File: src/rtl/uart_rx_fifo.sv
// uart_rx_fifo: receive-side byte FIFO behind uart_rx.
// Captures single-cycle rx_valid strobes into a circular buffer and presents
// the head byte on a first-word-fall-through valid/ready port. Tracks
// overflow / framing-error / break events in sticky flags and raises
// level_irq when occupancy reaches Threshold.
module uart_rx_fifo #(
   parameter int Depth     = 16,
   parameter int Threshold = 8,
   localparam int CW       = $clog2(Depth + 1),
   localparam int AW       = $clog2(Depth)
) (
   input  logic          clk,
   input  logic          rst,
   input  logic [7:0]    rx_data,
   input  logic          rx_valid,
   input  logic          rx_break,
   input  logic          rx_error,
   output logic [7:0]    data_out,
   output logic          data_out_valid,
   input  logic          data_out_ready,
   output logic [CW-1:0] count,
   output logic          level_irq,
   output logic          overflow,
   output logic          frame_error,
   output logic          break_seen,
   input  logic          clear_flags,
   input  logic          flush
);

   localparam logic [CW-1:0] DEPTH_C = CW'(Depth);
   localparam logic [CW-1:0] THRSH_C = CW'(Threshold);

   logic [7:0]    r_mem [Depth];
   logic [AW-1:0] r_wr_ptr;
   logic [AW-1:0] r_rd_ptr;
   logic [CW-1:0] r_count;
   logic          r_overflow;
   logic          r_frame_error;
   logic          r_break_seen;

   logic          w_empty;
   logic          w_full;
   logic          w_pop;
   logic          w_push;
   logic          w_drop;

   // Occupancy-derived status; flush overrides any same-cycle push/pop.
   // A full FIFO still accepts a byte when the head is leaving this cycle.
   assign w_empty = (r_count == '0);
   assign w_full  = (r_count == DEPTH_C);
   assign w_pop   = !w_empty && data_out_ready && !flush;
   assign w_push  = rx_valid && (!w_full || w_pop) && !flush;
   assign w_drop  = rx_valid && w_full && !w_pop && !flush;

   // Byte storage; contents need no reset since count gates visibility.
   always_ff @(posedge clk) begin
      if (w_push) r_mem[r_wr_ptr] <= rx_data;
   end

   // Pointers and occupancy; pointers wrap naturally at Depth (power of two).
   always_ff @(posedge clk or posedge rst) begin
      if (rst) begin
         r_wr_ptr <= '0;
         r_rd_ptr <= '0;
         r_count  <= '0;
      end else if (flush) begin
         r_wr_ptr <= '0;
         r_rd_ptr <= '0;
         r_count  <= '0;
      end else begin
         if (w_push) r_wr_ptr <= r_wr_ptr + 1'b1;
         if (w_pop)  r_rd_ptr <= r_rd_ptr + 1'b1;
         case ({w_push, w_pop})
            2'b10:   r_count <= r_count + 1'b1;
            2'b01:   r_count <= r_count - 1'b1;
            default: r_count <= r_count;
         endcase
      end
   end

   // Sticky event flags; an event in the same cycle as clear_flags wins.
   always_ff @(posedge clk or posedge rst) begin
      if (rst) begin
         r_overflow    <= 1'b0;
         r_frame_error <= 1'b0;
         r_break_seen  <= 1'b0;
      end else begin
         r_overflow    <= w_drop   || (r_overflow    && !clear_flags);
         r_frame_error <= rx_error || (r_frame_error && !clear_flags);
         r_break_seen  <= rx_break || (r_break_seen  && !clear_flags);
      end
   end

   // Outputs depend only on registered state; data_out is forced to zero
   // while empty so a reset or flush never exposes stale bytes.
   assign data_out_valid = !w_empty;
   assign data_out       = w_empty ? 8'h00 : r_mem[r_rd_ptr];
   assign count          = r_count;
   assign level_irq      = (r_count >= THRSH_C);
   assign overflow       = r_overflow;
   assign frame_error    = r_frame_error;
   assign break_seen     = r_break_seen;

endmodule

File: config.mk
export PLATFORM = ihp-sg13g2
export DESIGN_NAME = uart_rx_fifo
export DESIGN_NICKNAME = d
export VERILOG_FILES = /design/src/rtl/uart_rx_fifo.sv
export SDC_FILE = /design/constraint.sdc
export NUM_CORES = 1
export LEC_CHECK = 0
export ABC_AREA = 1
export BUFFER_PORTS_ARGS = -buffer_cell sg13g2_buf_2
export CORE_MARGIN = 25
export CORE_UTILIZATION = 50
export DETAILED_ROUTE_END_ITERATION = 16
export HOLD_SLACK_MARGIN = 0.06
export PLACE_DENSITY = 0.67
export SYNTH_ARGS = -nofsm -noshare
export SYNTH_HDL_FRONTEND = slang
export SYNTH_SLANG_ARGS = --single-unit
File: constraint.sdc
create_clock -name clk -period 2 [get_ports clk]
set_input_delay 0.2 -clock clk [delete_from_list [all_inputs] [get_ports clk]]
set_output_delay 0.2 -clock clk [all_outputs]
set_load 0.1 [all_outputs]
==> results, run 1 <==
- The number of max-fanout violations in the final report is 1.
- The run finished, with violations left.
- The routed design has about 26000 um of wire.
- STA classifies the critical path startpoint as a register.
- The worst setup path is captured at a primary output.
- The leading cell type in the layout, fill and taps excluded is sg13g2_nand2_1.
- In this run the standard cell core region covers approximately 24000 um^2.
- The checks that failed: fanout limit.
- The final weighted congestion in routability-driven placement is about 0.51.
- The combinational family with the most area after synthesis is compound AO/OA/AOI/OAI gates.
- The half-perimeter wire length of the detailed placement result is ~19000 um.
- The iteration count of the initial detailed-routing pass is 5.
- Clock latency on the worst-skew pair, taken at its later pin, is around 0.38 ns.
- Setup violations remaining at the end of the flow were counted as 0.
- Per report_power, the clock group accounts for 33.4% of the total.
- The total of buffers placed on input and output ports is 33.
- After synthesis, flip-flops and latches occupy a little under three fifths of the total area.
- In this design, the critical path's most frequently occurring cell is sg13g2_a21oi_1.
- The compound-cell area share of the yosys netlist is a little under a fifth.
- The worst path uses between 90 and 100% of the clock period.
- The largest single stage delay on the critical path is approximately 0.25 ns.
- Counting every sink on the clock net gives approximately 140.
- The count of inserted antenna diode cells is 0.
- Leaving out fill and tap cells, the most frequent cells in the layout are sg13g2_nand2_1, sg13g2_o21ai_1, sg13g2_dfrbpq_1, sg13g2_tiehi, sg13g2_buf_1.
- The clock-pin slew reported for the worst setup and hold paths after clock tree synthesis is about 0.030 ns.
- The total of flip-flops plus latches after synthesis is approximately 140.
- The fill cell total of the finished layout is about 1200.
- The area taken by multi-input logic gates is roughly 4500 um^2.
- The die span in y is approximately 210 um.
- After detailed routing, the average wire length per cell comes to between 20 and 30 um.
- After the first detailed-routing iteration, the DRC count stood at 383.
- The classification of the worst setup path is reg2out.
- Counting distinct cell types in the post-synthesis netlist gives 27.
- The number of primary I/O pins is 34.
- The die is between 200 and 250 um wide.
- The via count of the first global-routing pass was 6094.
- In this run the static leakage power is 0.640 uW.
- The number of max-slew violations in the final report is 0.
- Data on the critical path arrives at its endpoint at about 1.7 ns.
- The overflow left after global routing is 0.
- The maximum achievable frequency is approximately 530 MHz.
- The sequential cells in the finished layout cover a total of ~7100 um^2.
- The count of nets left with antenna violations once routing finished came out at 0.
- The cell area after technology mapping is 12500 um^2.
- The clock passes through at most 3 buffers.
- Dividing total power by cell area gives a power density of around 660 nW/um^2.
- The die covers 43200 um^2.
- The number of levels the H-tree was split into is 5.
- Per report_power, the sequential group accounts for a little under half of the total.
- The average via count per standard cell is 5.81.
- The fraction of layout cells with a size suffix above 1 is between 10% and 20%.
- The clock period minus worst slack is 1.88 ns.
- The number of instances in the placed design is 945.
- The internal power summed over all cells is around 7600 uW.
- The number of tap cells added at floorplan is 0.
- Synthesis produced a netlist whose cell count is 770.
- The critical path goes through inv_1 > nor2_2 > buf_1 > buf_2 > a21oi_1 > nand3_1 > a21oi_1 > nor3_1 > buf_8.
- Across the run, the number of max-cap violations was 0.
- STA puts the critical path data required time at about 1.8 ns.
- The number of antenna violations at the first check in global routing came to 0.
- The area of all placed cells without fillers is ~16000 um^2.
- Together, buffers and inverters on the worst path number 4.
- The final count of hold timing violations is 0.
- Grouping stages by cell kind, the critical path spends the most delay in buffers and inverters.
- Combinational cells account for a little over 20% of the total power.
- The worst pin sits at a relative slew slack of about four fifths.
- The average cell area after synthesis is ~16 um^2.
- Across every metal layer, demand over resource in global routing totals ~8%.
- Of the total power, the share spent switching nets is 26.4%.
- The largest driver fanout on the critical path is 8.
- For this run, the number of Yosys warnings is 1.
- The net switching component of the power is approximately 2700 uW.
- The final instance count without filler cells is between 1000 and 1500.
- The total power draw is 10300 uW.
- The share of synthesized cell area in and, or, nand and nor gates is roughly 17%.
- The cell sitting at the root of the clock tree is a sg13g2_buf_8.
- For this block, the via count after detailed routing is roughly 6000.
- The initial cell density of the core is between 50% and 60%.
- In this run the cell area measured after placement is ~14000 um^2.
- The number of buffers inserted during clock tree synthesis is 49.
- The CTS tree is done.
- The area growth from synthesis to layout is 25.1%.
- The pin count of the biggest net entering global routing is 17.
- The count of unresolved DRC violations after routing is 0.
- The number of placement rows is 41.
- The first global-routing pass estimated approximately 40000 um of wire.
- The cell type of the slowest stage on the worst timing path is sg13g2_dfrbpq_1.
- The share of synthesized area spent on multiplexers is 0%.
- IR analysis of the VDD net gives a maximum drop of around 19000 uV.
- After Yosys synthesis, XOR and XNOR cells account for less than 1% of the synthesized area.
- The min-delay analysis places its worst path in the category in2reg.
- Setup total negative slack on the finished layout was measured at 0 ns.
- The net count of the finished layout is about 1000.
- The clock arrives with between 0.015 and 0.02 ns of skew.
- Cells fill 64.0% of the core in the end.
- The measured slew at the worst slew-check pin is 0.477 ns.
[cells by family (layout without fill, tap and decap cells)]
family / Yosys count / in the layout
and+or+nand+nor: 270 / 270
other: 1 / 128
xor gates and xnor gates: 2 / 2
buffers and inverters: 112 / 241
AOI/OAI and AO/OA: 241 / 241
DFF: 144 / 144
[per-stage QoR]
stage	setup WS (ns)	hold WS (ns)
2_1_floorplan	0.0268	0.268
3_3_place_gp	0.287	0.278
3_5_place_dp	0.237	0.281
4_1_cts	0.00132	0.0621
5_1_grt	-0.0151	0.0657
6_report	0.123	0.0937
[per-layer routing]
metal,routed length (um),up-vias,GRT usage (%)
Metal5,53,-,0
Metal3,10900,157,12.7
Metal2,13800,2728,20.9
Metal4,993,4,0.0931
Metal1,-,3069,-
[sequential cells by signal (all words and copies together), names as in the netlist]
| register | cells |
|---|---|
| break_seen | 1 |
| r_rd_ptr | 4 |
| count | 5 |
| r_mem | 128 |
| frame_error | 1 |
| overflow | 1 |
| r_wr_ptr | 4 |
[tightest hold or removal path: cells and delay by family]
kind | cells | cell delay, ns
compound gates | 1 | 0.08
buf+inv | 2 | 0.14
[synthesized netlist by cell type, drive strengths merged]
cell type | n | area share (%)
nand2 | 174 | 10
o21ai | 153 | 11
dfrbpq | 144 | 57
buf | 65 | 5.4
a21oi | 59 | 4.3
nand3 | 52 | 3.8
inv | 47 | 2.2
a22oi | 24 | 2.1
nor2 | 19 | 1.3
nor2b | 10 | 0.82
nor3 | 10 | 0.73
and2 | 4 | 0.29
a21o | 3 | 0.31
a221oi | 2 | 0.23
xnor2 | 2 | 0.23
nand3b | 1 | 0.10
tiehi | 1 | 0.058
[power groups by stage]
stage               logic, uW  registers (uW)  clock network, uW
global placement         1850            4750                  0
finish                   2110            4740               3440
detailed placement       1890            4760                  0
global route             2270            4770               3610
CTS                      1940            4740               3460
floorplan                1340            4830                  0
[final timing paths]
| kind | to | start | depth (start not counted) | slack (ns) |
|---|---|---|---|---|
| max | data_out[6] | r_rd_ptr[0] | 9 | 0.12 |
| min | r_mem[10][3] | rx_data[3] | 3 | 0.09 |
| max reg2reg | r_mem[11][4] | count[0] | 9 | 0.18 |
| min reg2reg | r_mem[10][2] | r_mem[10][2] | 2 | 0.28 |
| max in group asynchronous | r_wr_ptr[0] | rst | 3 | 1.56 |
| min in group asynchronous | count[2] | rst | 2 | 0.13 |
[repair_timing]
item / 4_1_cts / 5_1_grt
pin swaps: 0 / 1
hold buffers: 10 / 3
setup endpoints to repair: 6 / 8
setup buffers: 0 / 3
endpoints found under the hold margin: 15 / 4
resized for setup: 5 / 26
cloned: 0 / 0
[cell type report]
class / count / area share (%)
clock inverters: 16 / 0.559
inverters: 47 / 1.81
multi-input cells: 513 / 28.8
repair buffers: 129 / 7.94
tie cells: 128 / 5.96
clock buffers: 49 / 9.65
flip-flops and latches: 144 / 45.3
(Power assumes the default switching activity.)
==> inputs of run 2 (changes only) <==
--- a/config.mk
+++ b/config.mk
@@ -9,9 +9,10 @@
 export BUFFER_PORTS_ARGS = -buffer_cell sg13g2_buf_2
 export CORE_MARGIN = 25
 export CORE_UTILIZATION = 50
+export CTS_BUF_LIST = sg13g2_buf_4 sg13g2_buf_8
 export DETAILED_ROUTE_END_ITERATION = 16
 export HOLD_SLACK_MARGIN = 0.06
-export PLACE_DENSITY = 0.67
+export PLACE_DENSITY_LB_ADDON = 0.15
 export SYNTH_ARGS = -nofsm -noshare
 export SYNTH_HDL_FRONTEND = slang
 export SYNTH_SLANG_ARGS = --single-unit
==> results, run 2 (same netlist as run 1, synthesis figures left out) <==
- The endpoint of the worst register-to-register path is r_mem[15][0].
- The number of placement rows is 41 (unchanged).
- The initial cell density of the core is 51.2% (unchanged).
- The fraction of layout cells with a size suffix above 1 was 11.3% (-0.67 points).
- The largest voltage drop on the vdd net is 8990 uV (-52%).
- Setup repair after global routing left no endpoint under its margin.
- The average via count per standard cell is 5.92 (+2.0%).
- The data required time at the worst endpoint was 1.80 ns (about the same).
- The number of max-slew violations in the final report was 0 (unchanged).
- The final count of hold timing violations is 0 (unchanged).
- The clock net sink count came to 144 (unchanged).
- The iteration-0 DRC count of the detailed router is 370 (-3.4%).
- The maximum achievable frequency was 539 MHz (+1.1%).
- The overflow left after global routing is 0 (unchanged).
- The number of levels the H-tree was split into was 5 (unchanged).
- The fill cell total of the finished layout came to 1284 (+3.1%).
- The number of max-fanout violations in the final report is 1 (unchanged).
- The cell count of the worst reg-to-reg path is 9 (unchanged).
- The register-to-register setup slack came to 0.35 ns (+0.17 ns).
- The detailed-route wire length is 25600 um (-0.73%).
- The count of inserted antenna diode cells is 0 (unchanged).
- The area of the core region is 24300 um^2 (unchanged).
- The worst setup path is launched from a register.
- The share of the cycle needed by the critical path after routing was 92.8% (-1.0 points).
- The cell sitting at the root of the clock tree is a sg13g2_buf_8.
- The half-perimeter wire length of the detailed placement result is 19300 um (+0.25%).
- The signal arrival time at the worst endpoint is 1.66 ns (-0.02 ns).
- The final instance count without filler cells is 1016 (-0.97%).
- The final weighted congestion in routability-driven placement is 0.505 (-0.79%).
- The overall die width is 208 um (unchanged).
- The die area is 43200 um^2 (unchanged).
- The count of max-cap constraint violations is 0 (unchanged).
- The leakage dissipation is 0.653 uW (+2.0%).
- The die span in y came to 208 um (unchanged).
- The final reports fail on fanout limit.
- The pin count of the biggest net entering global routing is 17 (unchanged).
- The number of antenna violations at the first check in global routing came to 0 (unchanged).
- The type of element capturing the critical path is a primary output.
- The run finished, with violations left.
- The number of buffers inserted during clock tree synthesis is 49 (unchanged).
- The combined global-route utilization of all metal layers is 8.10% (-0.10 points).
- The clock-pin slew reported for the worst setup and hold paths after clock tree synthesis is 0.03 ns (about the same).
- The largest driver fanout on the critical path is 8 (unchanged).
- The critical path is of the reg2out type.
- In this run the critical register-to-register path is launched from count[0].
- In the layout the commonest cells are sg13g2_nand2_1, sg13g2_o21ai_1, sg13g2_dfrbpq_1, sg13g2_tiehi, sg13g2_buf_1.
- TritonCTS built the clock tree.
- The overall via count from detail_route is 6017 (+0.99%).
- The final setup violation count came to 0 (unchanged).
- The number of flip-flops in the largest register was 128 (unchanged).
- The number of nets in the layout was 1018 (-0.97%).
- The setup TNS is 0 ns (unchanged).
- The via count of the first global-routing pass is 5840 (-4.2%).
- The number of primary I/O pins came to 34 (unchanged).
- The iteration count of the initial detailed-routing pass is 5 (unchanged).
- The end point of the critical path is data_out[3].
- The number of instances in the placed design is 949 (+0.42%).
- The final setup skew came to 0.00735 ns (-0.00794 ns).
- The measured slew at the worst slew-check pin was 0.473 ns (-0.00404 ns).
- The first-pass GRT wire length is 39500 um (-2.4%).
- The beginning of the critical path is r_rd_ptr[0].
- The classification of the worst-slack hold path is in2reg.
- The total of buffers placed on input and output ports is 33 (unchanged).
- The register with the most flip-flops in the final layout is r_mem.
- The worst-skew pair later-pin latency is 0.30 ns (-0.08 ns).
- The average detailed-routed wire length per instance is 25.2 um (+0.25%).
- The maximum clock path buffer count is 3 (unchanged).
- The clock period minus worst slack is 1.86 ns (-0.0205 ns).
- The power per cell area is 641 nW/um^2 (-3.0%).
- The worst relative slew slack is 81.1% (+0.16 points).
- The final antenna-violating net count came to 0 (unchanged).
- The number of tap cells added at floorplan is 0 (unchanged).
- The leading cell type in the layout, fill and taps excluded is sg13g2_nand2_1.
- The count of unresolved DRC violations after routing was 0 (unchanged).
- The area growth from synthesis to layout is 21.9%.
[run 2: changes by cell type in the layout (fill, tap and decap cells not counted), moves of 2 or more]
cell / before / now
sg13g2_buf_8: 39 / 49
sg13g2_inv_2: 4 / 2
sg13g2_dlygate4sd3_1: 13 / 2
sg13g2_buf_16: 16 / 6
sg13g2_buf_2: 35 / 30
sg13g2_inv_1: 57 / 59
sg13g2_buf_1: 72 / 78
[run 2: cell type report]
cell class	instances	area (um^2)	area share (%)
inverters	47	278	1.83
tie cells	128	929	6.12
repair buffers	119	1190	7.82
clock buffers	49	1160	7.61
multi-input cells	513	4490	29.6
clock inverters	16	87.1	0.574
flip-flops and latches	144	7050	46.5
[run 2: worst min-delay path by stage]
stage                            start            to  slack, ns  cells after the start
after CTS                   rx_data[3]   r_mem[6][3]       0.07                      3
after global routing        rx_data[3]   r_mem[6][3]       0.08                      3
after floorplan           r_mem[10][7]  r_mem[10][7]       0.27                      2
final                       rx_data[3]   r_mem[6][3]       0.09                      3
after global placement     r_mem[1][7]   r_mem[1][7]       0.28                      2
after detailed placement   r_mem[0][3]   r_mem[0][3]       0.28                      2
[run 2: through the flow]
step | utilization, % | area [um^2] | power, uW | setup WS, ns | hold WS (ns)
2_1_floorplan | - | 13400 | 6170 | 0.0268 | 0.268
5_1_grt | 62.4 | 15200 | 10100 | 0.00793 | 0.0781
6_report | 62.4 | 15200 | 9720 | 0.144 | 0.0925
4_1_cts | 62.2 | 15100 | 9720 | 0.0379 | 0.0654
3_3_place_gp | 57.0 | 13900 | 6920 | 0.359 | 0.279
3_5_place_dp | 57.0 | 13900 | 6960 | 0.325 | 0.282
[run 2: critical path: stages, from the launching register on]
cell             delay (ns)
sg13g2_dfrbpq_1        0.22
sg13g2_buf_1           0.16
sg13g2_nand2_1         0.08
sg13g2_inv_1           0.11
sg13g2_buf_1           0.22
sg13g2_a22oi_1         0.10
sg13g2_nand3_1         0.06
sg13g2_a21oi_1         0.09
sg13g2_nor3_2          0.17
sg13g2_buf_16          0.14
[run 2: layer usage]
metal	routed length, um	up-vias	global-route usage (%)
Metal4	830	0	0.0828
Metal2	13800	2829	20.9
Metal3	11000	132	12.3
Metal1	-	3056	-
Metal5	0	-	0
[run 2: power breakdown]
| group | internal [uW] | switching, uW | total, uW |
|---|---|---|---|
| combinational | 788 | 1460 | 2250 |
| sequential | 4530 | 199 | 4730 |
| clock | 1810 | 936 | 2750 |
| total | 7130 | 2590 | 9720 |
[run 2: what timing repair did]
item	4_1_cts	5_1_grt
setup buffers	0	0
hold buffers	2	0
resized for setup	0	8
endpoints found under the setup margin	0	7
hold endpoints to repair	2	0
==> inputs of run 3 (changes only) <==
--- a/config.mk
+++ b/config.mk
@@ -5,11 +5,10 @@
 export SDC_FILE = /design/constraint.sdc
 export NUM_CORES = 1
 export LEC_CHECK = 0
-export ABC_AREA = 1
 export BUFFER_PORTS_ARGS = -buffer_cell sg13g2_buf_2
 export CORE_MARGIN = 25
 export CORE_UTILIZATION = 50
-export CTS_BUF_LIST = sg13g2_buf_4 sg13g2_buf_8
+export CTS_BUF_LIST = sg13g2_buf_8
 export DETAILED_ROUTE_END_ITERATION = 16
 export HOLD_SLACK_MARGIN = 0.06
 export PLACE_DENSITY_LB_ADDON = 0.15
==> results, run 3 <==
- The maximum achievable frequency is 533 MHz (-1.1%).
- The share of synthesized cell area in and, or, nand and nor gates is 6.36% (-11 points).
- The largest voltage drop on the vdd net is 7610 uV (-15%).
- The iteration-0 DRC count of the detailed router is 192 (-48%).
- The total of buffers placed on input and output ports came to 33 (unchanged).
- The critical path is of the reg2out type.
- Leaving out fill and tap cells, the most frequent cell in the layout is sg13g2_dfrbpq_1.
- In the synthesized netlist the dominant register cell turns out to be sg13g2_dfrbpq_1.
- The number of levels the H-tree was split into came to 5 (unchanged).
- The signal arrival time at the worst endpoint is 1.68 ns (+0.02 ns).
- The final weighted congestion in routability-driven placement is 0.476 (-5.9%).
- The sequential-to-total area share from yosys stat is 56.2% (-0.45 points).
- The share of the cycle needed by the critical path after routing is 93.9% (+1.1 points).
- The number of max-slew violations in the final report was 0 (unchanged).
- The combined global-route utilization of all metal layers is 7.02% (-1.1 points).
- The clock net sink count is 144 (unchanged).
- The overflow left after global routing came to 0 (unchanged).
- Counting instances in the post-synthesis netlist gives the leading cell types as sg13g2_dfrbpq_1, sg13g2_mux2_1, sg13g2_mux4_1.
- The largest total area in the synthesized netlist belongs to sg13g2_dfrbpq_1.
- The leakage dissipation is 0.701 uW (+7.3%).
- The fraction of layout cells with a size suffix above 1 is 14.6% (+3.3 points).
- The maximum clock path buffer count is 3 (unchanged).
- The count of max-cap constraint violations was 0 (unchanged).
- The number of tap cells added at floorplan is 0 (unchanged).
- Setup repair after global routing left no endpoint under its margin.
- Yosys attributes the largest share of cell area to sg13g2_dfrbpq_1, sg13g2_mux2_1, sg13g2_mux4_1, sg13g2_buf_4, sg13g2_buf_1.
- The worst relative slew slack is 76.4% (-4.8 points).
- The average cell area after synthesis is 26.2 um^2 (+62%).
- The top-area cell type share of the netlist area came to 56.2% (-0.45 points).
- The library cells used most frequently in the layout, excluding fill and tap cells, are sg13g2_dfrbpq_1, sg13g2_mux2_1, sg13g2_tiehi, sg13g2_buf_8, sg13g2_mux4_1.
- The library cell with the highest instance count after synthesis is sg13g2_dfrbpq_1.
- The type of element capturing the critical path is a primary output.
- The area used by sequential logic in the layout is 7060 um^2 (about the same).
- The combinational family with the most area after synthesis is multiplexers.
- The clock-pin slew reported for the worst setup and hold paths after clock tree synthesis is 0.03 ns (about the same).
- TritonCTS built the clock tree.
- The post-CTS repair timing setup buffer count is 0 (unchanged).
- The number of flip-flops in the largest register came to 128 (unchanged).
- The final reports fail on fanout limit.
- The total placed instance area is 13700 um^2 (-1.3%).
- The iteration count of the initial detailed-routing pass is 4 (-1).
- The wire length on Metal2 is 11600 um (-16%).
- The area growth from synthesis to layout is 19.2%.
- The average detailed-routed wire length per instance was 31.7 um (+26%).
- STA classifies the critical path startpoint as a register.
- The share of synthesized area spent on multiplexers is 31.1% (+31 points).
- The largest driver fanout on the critical path is 8 (unchanged).
- The pin count of the biggest net entering global routing was 17 (unchanged).
- The number of instances in the synthesized netlist is 479 (-38%).
- The fill cell total of the finished layout is 1153 (-10%).
- The count of unresolved DRC violations after routing is 0 (unchanged).
- The number of warnings printed during yosys synthesis is 1 (unchanged).
- The cell area after technology mapping is 12600 um^2 (+0.79%).
- The post-synthesis cell type count is 31 (+15%).
- The power per cell area is 588 nW/um^2 (-8.2%).
- The sum of Metal4 wire segment lengths after detailed routing was 273 um (-67%).
- The detailed-route wire length is 21900 um (-14%).
- The final antenna-violating net count is 0 (unchanged).
- The total of flip-flops plus latches after synthesis was 144 (unchanged).
- The die area is 43400 um^2 (+0.60%).
- The initial cell density of the core is 51.3% (+0.089 points).
- The run finished, with violations left.
- The compound-cell area share of the yosys netlist is 0.679% (-17 points).
- The wire length on Metal3 is 10000 um (-8.5%).
- The number of nets in the layout was 694 (-32%).
- The number of placement rows is 41 (unchanged).
- The final setup violation count is 0 (unchanged).
- The number of buffers inserted during clock tree synthesis is 49 (unchanged).
- The area of all placed cells without fillers was 15000 um^2 (-1.4%).
- The parity-gate share of the synthesized area counting xor and xnor cells is 1.04% (+0.81 points).
- The first-pass GRT wire length is 33700 um (-15%).
- The overall via count from detail_route was 4146 (-31%).
- The area of the core region is 24500 um^2 (+0.61%).
- The data required time at the worst endpoint is 1.80 ns (about the same).
- The classification of the worst-slack hold path is in2reg.
- The setup TNS is 0 ns (unchanged).
- The measured slew at the worst slew-check pin is 0.592 ns (+0.119 ns).
- The count of inserted antenna diode cells is 0 (unchanged).
- The overall die width came to 208 um (+0.30%).
- The worst-skew pair later-pin latency was 0.30 ns (about the same).
- The final count of hold timing violations is 0 (unchanged).
- The average via count per standard cell is 5.99 (+1.2%).
- The register with the most flip-flops in the final layout is r_mem.
- The cell sitting at the root of the clock tree is a sg13g2_buf_8.
- The number of antenna violations at the first check in global routing is 0 (unchanged).
- The clock period minus worst slack is 1.88 ns (+0.0212 ns).
- The via count of the first global-routing pass was 4651 (-20%).
- The final setup skew is 0.00950 ns (+0.00214 ns).
- The number of primary I/O pins is 34 (unchanged).
- The number of max-fanout violations in the final report is 1 (unchanged).
- The die span in y is 208 um (+0.30%).
- The area taken by multi-input logic gates is 4920 um^2 (+9.5%).
- The half-perimeter wire length of the detailed placement result was 15600 um (-19%).
-- run 3: layout make-up --
cell class / instances / area share [%]
clock buffer: 49 / 7.73
clock inverter: 16 / 0.582
inverter: 11 / 0.412
multi-input combinational: 272 / 32.9
sequential: 144 / 47.2
tie: 128 / 6.21
timing repair buffer: 72 / 5.05
-- run 3: critical path, stage by stage (launching register included) --
cell	delay (ns)
sg13g2_dfrbpq_1	0.28
sg13g2_buf_2	0.25
sg13g2_buf_1	0.18
sg13g2_mux4_1	0.25
sg13g2_mux4_1	0.18
sg13g2_and2_1	0.12
sg13g2_buf_16	0.10
-- run 3: repair_timing --
item | in CTS | in global routing
gates resized for setup | 0 | 2
endpoints found under the hold margin | 2 | 0
endpoints found under the setup margin | 0 | 3
hold buffers | 2 | 0
-- run 3: cell families (layout without fill, tap and decap cells) --
| group | count (synthesis) | in the layout |
|---|---|---|
| flip-flops | 144 | 144 |
| AO/OA/AOI/OAI | 8 | 8 |
| buffers and inverters | 62 | 148 |
| AND/OR/NAND/NOR | 84 | 84 |
| multiplexers | 171 | 171 |
| XOR/XNOR | 9 | 9 |
| other | 1 | 128 |
-- run 3: final timing paths --
check / from / end / slack [ns] / cells past startpoint
setup / recovery: r_rd_ptr[0] / data_out[4] / 0.12 / 6
hold reg to reg: r_mem[11][2] / r_mem[11][2] / 0.31 / 1
max in group asynchronous: rst / r_rd_ptr[1] / 1.60 / 3
setup reg to reg: count[2] / r_mem[12][7] / 0.36 / 5
hold / removal: rx_data[5] / r_mem[12][5] / 0.11 / 2
min in group asynchronous: rst / r_wr_ptr[0] / 0.37 / 3
-- run 3: metal layers --
layer / global-route usage, % / vias up / share of wire (%)
Metal1: - / 2157 / -
Metal2: 16.8 / 1940 / 53
Metal3: 11.8 / 49 / 46
Metal4: 0 / 0 / 1.2
Metal5: 0 / - / 0
-- run 3: metrics by stage --
step / utilization (%) / cells / hold slack, ns / setup slack, ns / power (uW)
3_5_place_dp: 55.9 / 625 / 0.310 / 0.372 / 6080
5_1_grt: 61.1 / 692 / 0.0820 / 0.0110 / 9090
2_1_floorplan: - / 606 / 0.297 / 0.0221 / 5670
4_1_cts: 61.1 / 692 / 0.0878 / 0.0504 / 8850
6_report: 61.1 / 692 / 0.105 / 0.122 / 8790
3_3_place_gp: 55.9 / 625 / 0.308 / 0.376 / 6070
-- run 3: report_power, final --
group / switching [uW] / internal [uW] / total, uW
Combinational: 843 / 795 / 1640
Clock: 938 / 1810 / 2750
Sequential: 118 / 4290 / 4400
